===== src/rtl/reg_alloc_map_unit_pkg.sv =====
//==============================================================================
// Package : rau_pkg
// Shared FSM encoding and default geometry of the register allocation unit.
// Rev 1.0 : initial release
//==============================================================================
`default_nettype none

package rau_pkg;

  localparam int NUM_WARPS_DEF     = 8;
  localparam int REGS_PER_WARP_DEF = 8;
  localparam int NUM_BANKS_DEF     = 4;
  localparam int NUM_ROWS_DEF      = 8;
  localparam int CHUNK_REGS_DEF    = 2;

  localparam int GROUPS = NUM_BANKS_DEF / CHUNK_REGS_DEF;
  localparam int SLOTS  = NUM_ROWS_DEF * GROUPS;
  localparam int CPW    = REGS_PER_WARP_DEF / CHUNK_REGS_DEF;

  typedef logic [1:0] rau_state_t;
  localparam rau_state_t ST_IDLE    = 2'd0;
  localparam rau_state_t ST_ALLOC   = 2'd1;
  localparam rau_state_t ST_DEALLOC = 2'd2;

endpackage

`default_nettype wire


===== src/rtl/reg_alloc_map_unit_free_pick.sv =====
//==============================================================================
// Module : rau_free_pick
// Lowest-index free slot priority encoder with found flag.
// Rev 1.0 : initial release
//==============================================================================
`default_nettype none

module rau_free_pick #(
  parameter int SLOTS = 16
) (
  input  logic [SLOTS-1:0]         free_vec,
  output logic [$clog2(SLOTS)-1:0] idx,
  output logic                     found
);

  localparam int c_iw = $clog2(SLOTS);

  // Scan downwards so the last hit, the lowest index, wins.
  always_comb begin
    idx   = '0;
    found = 1'b0;
    for (int i = SLOTS - 1; i >= 0; i--) begin
      if (free_vec[i]) begin
        idx   = c_iw'(i);
        found = 1'b1;
      end
    end
  end

endmodule

`default_nettype wire


===== src/rtl/reg_alloc_map_unit.sv =====
//==============================================================================
// Module : reg_alloc_map_unit
// Allocates RF chunks to warps, frees them on exit, maps logical regs to bank/row.
// Rev 1.0 : initial release
//==============================================================================
`default_nettype none

module reg_alloc_map_unit
  import rau_pkg::*;
#(
  parameter int NUM_WARPS     = NUM_WARPS_DEF,
  parameter int REGS_PER_WARP = REGS_PER_WARP_DEF,
  parameter int NUM_BANKS     = NUM_BANKS_DEF,
  parameter int NUM_ROWS      = NUM_ROWS_DEF,
  parameter int CHUNK_REGS    = CHUNK_REGS_DEF,
  localparam int c_groups = NUM_BANKS / CHUNK_REGS,
  localparam int c_slots  = NUM_ROWS * c_groups,
  localparam int c_cpw    = REGS_PER_WARP / CHUNK_REGS,
  localparam int c_ww     = $clog2(NUM_WARPS),
  localparam int c_lw     = $clog2(REGS_PER_WARP),
  localparam int c_bw     = $clog2(NUM_BANKS),
  localparam int c_rw     = $clog2(NUM_ROWS),
  localparam int c_sw     = $clog2(c_slots),
  localparam int c_fw     = c_sw + 1,
  localparam int c_nw     = $clog2(c_cpw) + 1,
  localparam int c_ew     = (c_cpw > 1) ? $clog2(c_cpw) : 1
) (
  input  logic                 clk,
  input  logic                 rst,
  input  logic                 alloc_req,
  output logic                 alloc_ready,
  input  logic [c_ww-1:0]      alloc_warp,
  input  logic [c_nw-1:0]      alloc_nchunks,
  input  logic [7:0]           alloc_sw_id,
  output logic                 alloc_done,
  output logic                 alloc_err,
  output logic [NUM_WARPS-1:0] alloc_stall,
  input  logic                 dealloc_req,
  output logic                 dealloc_ready,
  input  logic [c_ww-1:0]      dealloc_warp,
  output logic [c_fw-1:0]      free_chunks,
  input  logic [c_ww-1:0]      rd_warp,
  input  logic [c_lw-1:0]      src1_lreg,
  output logic [c_bw-1:0]      src1_bank,
  output logic [c_rw-1:0]      src1_row,
  output logic                 src1_map_ok,
  input  logic [c_lw-1:0]      src2_lreg,
  output logic [c_bw-1:0]      src2_bank,
  output logic [c_rw-1:0]      src2_row,
  output logic                 src2_map_ok,
  output logic [7:0]           rd_sw_id,
  input  logic [c_ww-1:0]      wr_warp,
  input  logic [c_lw-1:0]      wr_lreg,
  output logic [c_bw-1:0]      wr_bank,
  output logic [c_rw-1:0]      wr_row,
  output logic                 wr_map_ok
);

  rau_state_t         r_state;
  logic [c_slots-1:0] r_occ;
  logic [c_cpw-1:0]   r_lut_valid [NUM_WARPS];
  logic [c_sw-1:0]    r_lut_slot  [NUM_WARPS][c_cpw];
  logic [7:0]         r_sw_id     [NUM_WARPS];
  logic [c_ww-1:0]    r_warp;
  logic [c_nw-1:0]    r_count;
  logic [c_ew-1:0]    r_entry;
  logic [c_fw-1:0]    r_free;
  logic               r_done;
  logic               r_err;

  logic [c_sw-1:0]    w_pick;
  logic               w_found;
  logic               w_reject;
  logic               w_dvalid;
  logic [c_sw-1:0]    w_dslot;
  logic               w_last_alloc;
  logic               w_last_dealloc;
  logic [c_ew-1:0]    w_e1;
  logic [c_ew-1:0]    w_e2;
  logic [c_ew-1:0]    w_ew;

  rau_free_pick #(.SLOTS(c_slots)) u_free_pick (
    .free_vec (~r_occ),
    .idx      (w_pick),
    .found    (w_found)
  );

  assign alloc_ready   = (r_state == ST_IDLE) && !dealloc_req;
  assign dealloc_ready = (r_state == ST_IDLE);
  assign alloc_done    = r_done;
  assign alloc_err     = r_err;
  assign free_chunks   = r_free;

  // Checked before accepting so an allocation never ends up half done.
  assign w_reject = (int'(alloc_nchunks) > int'(r_free)) ||
                    (int'(alloc_nchunks) > c_cpw) ||
                    (|r_lut_valid[alloc_warp]);

  assign w_dvalid       = r_lut_valid[r_warp][r_entry];
  assign w_dslot        = r_lut_slot[r_warp][r_entry];
  assign w_last_alloc   = (int'(r_entry) + 1 == int'(r_count));
  assign w_last_dealloc = (int'(r_entry) == c_cpw - 1);

  always_comb begin
    alloc_stall = '0;
    if (r_state == ST_ALLOC) alloc_stall[r_warp] = 1'b1;
  end

  always_ff @(posedge clk or negedge rst) begin
    if (!rst) begin
      r_state <= ST_IDLE;
      r_occ   <= '0;
      r_warp  <= '0;
      r_count <= '0;
      r_entry <= '0;
      r_free  <= c_fw'(c_slots);
      r_done  <= 1'b0;
      r_err   <= 1'b0;
      for (int w = 0; w < NUM_WARPS; w++) begin
        r_lut_valid[w] <= '0;
        r_sw_id[w]     <= '0;
        for (int e = 0; e < c_cpw; e++) r_lut_slot[w][e] <= '0;
      end
    end else begin
      r_done <= 1'b0;
      r_err  <= 1'b0;
      case (r_state)
        ST_IDLE: begin
          if (dealloc_req) begin
            r_warp  <= dealloc_warp;
            r_entry <= '0;
            r_state <= ST_DEALLOC;
          end else if (alloc_req) begin
            if (w_reject) begin
              r_done <= 1'b1;
              r_err  <= 1'b1;
            end else begin
              r_sw_id[alloc_warp] <= alloc_sw_id;
              if (alloc_nchunks == '0) begin
                r_done <= 1'b1;
              end else begin
                r_warp  <= alloc_warp;
                r_count <= alloc_nchunks;
                r_entry <= '0;
                r_state <= ST_ALLOC;
              end
            end
          end
        end
        ST_ALLOC: begin
          if (w_found) begin
            r_lut_valid[r_warp][r_entry] <= 1'b1;
            r_lut_slot[r_warp][r_entry]  <= w_pick;
            r_occ[w_pick]                <= 1'b1;
            r_free                       <= r_free - 1'b1;
            if (w_last_alloc) begin
              r_done  <= 1'b1;
              r_state <= ST_IDLE;
            end else begin
              r_entry <= r_entry + 1'b1;
            end
          end else begin
            r_done  <= 1'b1;
            r_err   <= 1'b1;
            r_state <= ST_IDLE;
          end
        end
        ST_DEALLOC: begin
          if (w_dvalid) begin
            r_lut_valid[r_warp][r_entry] <= 1'b0;
            r_occ[w_dslot]               <= 1'b0;
            r_free                       <= r_free + 1'b1;
          end
          if (w_last_dealloc) r_state <= ST_IDLE;
          else                r_entry <= r_entry + 1'b1;
        end
        default: r_state <= ST_IDLE;
      endcase
    end
  end

  function automatic logic [c_bw+c_rw:0] f_map(input logic            valid,
                                               input logic [c_sw-1:0] slot,
                                               input logic [c_lw-1:0] lreg);
    logic [c_bw-1:0] bank;
    logic [c_rw-1:0] row;
    bank = '0;
    row  = '0;
    if (valid) begin
      row  = c_rw'(int'(slot) / c_groups);
      bank = c_bw'((int'(slot) % c_groups) * CHUNK_REGS + int'(lreg) % CHUNK_REGS);
    end
    return {valid, bank, row};
  endfunction

  assign w_e1 = c_ew'(int'(src1_lreg) / CHUNK_REGS);
  assign w_e2 = c_ew'(int'(src2_lreg) / CHUNK_REGS);
  assign w_ew = c_ew'(int'(wr_lreg) / CHUNK_REGS);

  assign {src1_map_ok, src1_bank, src1_row} =
    f_map(r_lut_valid[rd_warp][w_e1], r_lut_slot[rd_warp][w_e1], src1_lreg);
  assign {src2_map_ok, src2_bank, src2_row} =
    f_map(r_lut_valid[rd_warp][w_e2], r_lut_slot[rd_warp][w_e2], src2_lreg);
  assign {wr_map_ok, wr_bank, wr_row} =
    f_map(r_lut_valid[wr_warp][w_ew], r_lut_slot[wr_warp][w_ew], wr_lreg);

  assign rd_sw_id = r_sw_id[rd_warp];

endmodule

`default_nettype wire


===== config.mk =====
export PLATFORM = ihp-sg13g2
export DESIGN_NAME = reg_alloc_map_unit
export DESIGN_NICKNAME = d
export VERILOG_FILES = /design/src/rtl/reg_alloc_map_unit_pkg.sv /design/src/rtl/reg_alloc_map_unit_free_pick.sv /design/src/rtl/reg_alloc_map_unit.sv
export SDC_FILE = /design/constraint.sdc
export NUM_CORES = 1
export LEC_CHECK = 0
export ABC_AREA = 1
export BUFFER_PORTS_ARGS = -buffer_cell sg13g2_buf_1
export CAP_MARGIN = 30
export CORE_ASPECT_RATIO = 0.5
export CORE_MARGIN = 20
export CORE_UTILIZATION = 42
export CTS_BUF_LIST = sg13g2_buf_4 sg13g2_buf_8
export DETAILED_ROUTE_END_ITERATION = 6
export PLACE_DENSITY = 0.66
export SYNTH_ARGS = -nofsm -noshare
export SYNTH_HDL_FRONTEND = slang
export SYNTH_HIERARCHICAL = 1
export SYNTH_SLANG_ARGS = --single-unit

===== constraint.sdc =====
create_clock -name clk -period 3 [get_ports clk]
set_input_delay 0.6 -clock clk [delete_from_list [all_inputs] [get_ports clk]]
set_output_delay 0.6 -clock clk [all_outputs]
set_load 0.01 [all_outputs]

======== Word-level counts from Yosys, hierarchy flattened ========
Index checks and enable logic that the tools add are counted.
word-level totals
  flip-flop bits (word level) ............. 257
  bits in latches ......................... 0
  RAM bits ................................ 0
  ROM bits ................................ 0
  input bits .............................. 36
  output and inout bits ................... 43
  logic and storage cells ................. 286
  memories kept ........................... 0
operators by class
  add/sub/neg operators ................... 7
  multipliers ............................. 0
  div/mod/pow operators ................... 0
  order comparisons ....................... 24
  equality and inequality tests ........... 15
  shifts and indexed selects .............. 0
  mux-type cells .......................... 142
  bitwise gates (word level) .............. 18
  reduce and logical (&&, ||, !) cells .... 24
operators by type and width
  cell                                                       count
  binary-select mux 16 bit (select 3 bit)                    3
  two-way mux 16 bit                                         9
  two-way mux 4 bit                                          34
  bitwise mux 128 bit                                        1
  bitwise mux 64 bit                                         1
  two-way mux 32 bit                                         2
  one-hot mux 32 bit (2 select lines)                        1
  binary-select mux 4 bit (select 3 bit)                     4
  demux 16 bit (select 3 bit)                                1
  two-way mux 1 bit                                          34
  two-way mux 2 bit                                          17
  AND 32 bit                                                 1
  binary-select mux 4 bit (select 2 bit)                     4
  two-way mux 8 bit                                          4
  NOT 16 bit                                                 2
  NOT 32 bit                                                 1
  bitwise OR 32 bit                                          1
  one-hot mux 16 bit (2 select lines)                        1
  binary-select mux 8 bit (select 3 bit)                     1
  demux 8 bit (select 3 bit)                                 1
  two-way mux 3 bit                                          7
  AND 16 bit                                                 1
  greater-or-equal comparator 4 bit (second input constant)  4
  NOT 3 -> 4 bit                                             4
  other kinds (48)                                           91

======== Logic depth before layout (Yosys ltp) ========
  word-level depth ........................ 24
  mapped depth ............................ 22
  depth with buffers taken out ............ 20

======== By module ========
Netlist, hierarchy kept.
by module, submodules not included
  module              times used  cells each  area an instance (um^2)
  reg_alloc_map_unit  1           2,354       30,940.4
  rau_free_pick       1           49          424.6

======== Worst setup path before layout ========
OpenSTA, ideal clock, no wires.
  path kind ............................... input -> output
  from .................................... input port wr_warp[2]
  to ...................................... output port wr_row[0]
  arrival time ............................ 1.501 ns
  required time ........................... 2.400 ns
  slack ................................... 0.899 ns
  cell stages on the path ................. 10
  path buffers ............................ 4
  cell sequence ........................... buf_1 buf_4 buf_2 buf_2 o21ai_1 a21oi_1 nor3_1 nor3_1 o21ai_1 nor2_1
on the way
  word-level cells in the longest chain between the ends .. 8
  elaborated cells on any way between the ends .. 13
  those cells by class .................... mux (12); bitwise (1)
ends and longest elaborated chain
  element                                                RTL line                   text
  start: declaration                                     reg_alloc_map_unit.sv:52   input logic [c_ww-1:0] wr_warp,
  NOT 3 -> 4 bit (implied by the code) (*)               reg_alloc_map_unit.sv:205  f_map(r_lut_valid[wr_warp][w_ew], r_lut_slot[wr_warp][w_ew], wr_lreg);
  binary-select mux 16 bit (select 3 bit)                reg_alloc_map_unit.sv:205
  two-way mux 16 bit (implied by the code) (2 in a row)  reg_alloc_map_unit.sv:205
  binary-select mux 4 bit (select 2 bit)                 reg_alloc_map_unit.sv:205
  two-way mux 4 bit (implied by the code) (2 in a row)   reg_alloc_map_unit.sv:205
  two-way mux 3 bit (*)                                  reg_alloc_map_unit.sv:189  if (valid) begin
  end: declaration                                       reg_alloc_map_unit.sv:55   output logic [c_rw-1:0] wr_row,
Every way passes the cells marked *; elsewhere a longest branch is shown, timed or not. The select of a mux whose other input is x is not followed.

======== Final worst setup path ========
  from .................................... input port rd_warp[2]
  to ...................................... output port src2_row[2]
on the way
  word-level cells in the longest chain between the ends .. 8
  elaborated cells on any way between the ends .. 13
  those cells by class .................... mux (12); bitwise (1)
ends and longest elaborated chain
  element                                                RTL line                   text
  start: declaration                                     reg_alloc_map_unit.sv:42   input logic [c_ww-1:0] rd_warp,
  NOT 3 -> 4 bit (implied by the code) (*)               reg_alloc_map_unit.sv:203  f_map(r_lut_valid[rd_warp][w_e2], r_lut_slot[rd_warp][w_e2], src2_lreg);
  binary-select mux 16 bit (select 3 bit)                reg_alloc_map_unit.sv:203
  two-way mux 16 bit (implied by the code) (2 in a row)  reg_alloc_map_unit.sv:203
  binary-select mux 4 bit (select 2 bit)                 reg_alloc_map_unit.sv:203
  two-way mux 4 bit (implied by the code) (2 in a row)   reg_alloc_map_unit.sv:203
  two-way mux 3 bit (*)                                  reg_alloc_map_unit.sv:189
  end: declaration                                       reg_alloc_map_unit.sv:49   output logic [c_rw-1:0] src2_row,
Marks and branches as above.

==> results.py <==
metrics = {
    "timing": {
        "worst_pin_slew_ps": 507,
        "setup_viol": 0,
        "fmaxAchievable_mhz": 367,
        "min_period_ps": 2720,
        "relSlewSlack": 0.798,
        "finalHoldViolCount": 0,
        "rsz0062_at_grt": "false",
        "drv_fanout": 0,
        "fin_skew_ps": 16.5,
        "setup_slack_ps": 276,
        "tns_ps": 0,
        "period_share": 0.908,
        "slew_violations": 0,
    },
    "cts": {
        "cts_setup_buffers": 0,
        "htreeDepth": 3,
        "cts-root-buf": "buf_8",
        "cts_tree": "built",
        "cts.path.max_buffers": 3,
        "cts-hold-fix-buffers": 0,
        "cts_buffers": 42,
        "cts_resized": 0,
        "insertion_delay_ps": 310,
        "clk_pin_slew_ps": 30,
        "clock-sinks": 257,
    },
    "finish": {
        "seqCellArea_um2": 12600,
        "multi_input_area_um2": 14900,
        "final_common_cell": "nand2_1",
        "drive_gt1_frac": 0.0760,
        "diodes": 0,
        "area_delta_synth_final_pct": 3.73,
        "final_cell_mix": "nand2_1, o21ai_1, buf_1, dfrbpq_1, a21oi_1",
        "fin_nets": 2622,
        "fill_cells": 4597,
        "final_area_um2": 32500,
    },
    "detailed_routing": {
        "firstDrtPassIters": 7,
        "drc_errors": 0,
        "route.metal4.wl_um": 5180,
        "drt_iter0_markers": 1210,
        "final_antenna_net_count": 0,
        "avgViaCountPerCell": 6.60,
        "drt-total-wl_um": 79300,
        "maxUsedRoutingLayer": "Metal5",
        "wl_metal2_um": 34900,
        "route.metal3.wl_um": 38500,
        "post_drt_wl_per_cell_um": 30.6,
        "vias": 17100,
    },
    "die": {
        "initial_core_util": 0.430,
        "die_area_um2": 99500,
        "num_rows": 50,
        "ios": 79,
        "die_h_um": 233,
        "fp.coreArea_um2": 72900,
        "dieWidth_um": 426,
        "num_tap_cells": 0,
    },
    "yosys": {
        "ys_seq_area_frac": 0.401,
        "synth_nets": 2439,
        "synth-seq-cells": 257,
        "syn_area_um2": 31400,
        "yosysUniqueCellTypes": 35,
        "synth_top_area_cell": "dfrbpq_1",
        "syn_area_per_cell_um2": 13.1,
        "netlist_instances": 2403,
        "yosys_warnings": 4,
        "yosys-top-cells-area": "dfrbpq_1, o21ai_1, nand2_1",
        "synth_top_area_frac": 0.401,
        "synth_ff_type": "dfrbpq_1",
    },
    "setup_path": {
        "crit_fanout": 8,
        "crit_arrival_ps": 2120,
        "cp_slowest_cell": "buf_1",
        "start_kind": "input port",
        "crit_required_ps": 2400,
        "worstPathCellList": "buf_1 -> buf_2 -> buf_1 -> buf_2 -> buf_1 -> nand2b_1 -> nand3_1 -> nand3_1 -> nand2_1 -> nand2_1 -> a22oi_1 -> nor2_1 -> buf_1",
        "critPathMostFrequentCell": "buf_1",
        "crit_type": "in2out",
        "max_stage_delay_ps": 190,
        "endpoint_kind": "primary output",
    },
    "placement": {
        "place_congestion": 0.538,
        "portBuffers": 78,
        "pre_cts_slack_ps": 281,
        "hpwl_um": 63200,
        "dpl_cell_area_um2": 31400,
    },
    "grt": {
        "grt_usage": 0.101,
        "grt_pass1_vias": 16500,
        "grt_overflow": 0,
        "antenna_found_initial": 0,
        "grt_max_degree": 9,
        "grt_pass1_wl_um": 118000,
    },
    "run": {
        "max_cap_viol_count": 0,
    },
    "worst_hold_path": {
        "hold_path.class": "reg2reg",
    },
    "outcome": {
        "outcome": "completed",
    },
    "power": {
        "powerDensity_nw_per_um2": 293,
        "ir_drop_v": 0.0137,
        "power_leakage_nw": 2630,
    },
}
==> layer usage <==
| metal | global-route usage | vias to the layer above |
|---|---|---|
| Metal4 | 0.00449 | 55 |
| Metal5 | 0.00155 | - |
| Metal1 | - | 8413 |
| Metal2 | 0.223 | 7890 |
| Metal3 | 0.180 | 753 |
==> cell type report <==
class	instances	share of cell area
repair buffers	357	0.0820
multi-input cells	1727	0.458
clock buffers	49	0.0355
flip-flops and latches	257	0.387
clock inverters	2	0.000725
inverters	201	0.0367
==> registers in the layout (all words and copies together) (netlist names) <==
signal / cells
r_count: 3
r_warp: 3
free_chunks: 5
r_occ: 16
r_sw_id: 64
r_state: 2
alloc_done: 1
r_entry: 2
r_lut_valid: 32
alloc_err: 1
r_lut_slot: 128
==> power by group <==
group          internal [mW]  switching (mW)
clock network           1.21           0.945
registers               5.23           0.244
logic                  0.560            1.34
==> path summary, 6_finish.rpt <==
path / slack, ps / depth (start not counted) / from / endpoint
worst min-delay path: 280 / 2 / r_occ[8]$_DFFE_PN0P_ / r_occ[8]$_DFFE_PN0P_
worst max register to register: 750 / 15 / r_warp[0]$_DFFE_PN0P_ / r_lut_valid[30]$_DFFE_PN0P_
min in group asynchronous: 830 / 2 / rst / r_lut_slot[32]$_DFFE_PN0P_
max in group asynchronous: 1490 / 5 / rst / r_lut_slot[30]$_DFFE_PN0P_
worst min register to register: 280 / 2 / r_occ[8]$_DFFE_PN0P_ / r_occ[8]$_DFFE_PN0P_
worst max-delay path: 280 / 13 / rd_warp[2] / src2_row[2]
==> cells in the mapped netlist (8+ instances only) <==
library cell	n
nand2_1	554
o21ai_1	465
dfrbpq_1	257
a21oi_1	227
inv_1	184
nor2_1	141
nand3_1	125
buf_1	87
buf_2	68
nand2_2	52
buf_8	33
nor2_2	29
nor3_1	28
buf_4	23
nand2b_1	18
nor2b_2	17
a22oi_1	15
inv_2	10
mux2_1	9
nor3_2	8
==> kinds of logic (layout without fill, tap and decap cells) <==
group | after synthesis | after routing | share of synthesized area
buffers and inverters | 419 | 609 | 0.124
DFF | 257 | 257 | 0.401
AOI/OAI and AO/OA | 712 | 712 | 0.208
xor gates and xnor gates | 9 | 9 | 0.00417
muxes | 9 | 9 | 0.00521
and+or+nand+nor | 997 | 997 | 0.258
==> per-stage QoR <==
stage	power, mW	instances	hold slack (ps)	utilization
after global placement	7.36	2542	274	0.430
final	9.52	2593	283	0.446
after global routing	9.89	2593	303	0.446
after floorplan	7.04	2403	262	-
after CTS	9.50	2593	285	0.446
after detailed placement	7.38	2542	276	0.430
==> worst max-delay path: cells and delay by family <==
kind | cells | cell delay, ps
compound gates | 1 | 100
buf+inv | 6 | 890
simple gates | 6 | 510
No activity file was read; power rests on OpenSTA's default activity.
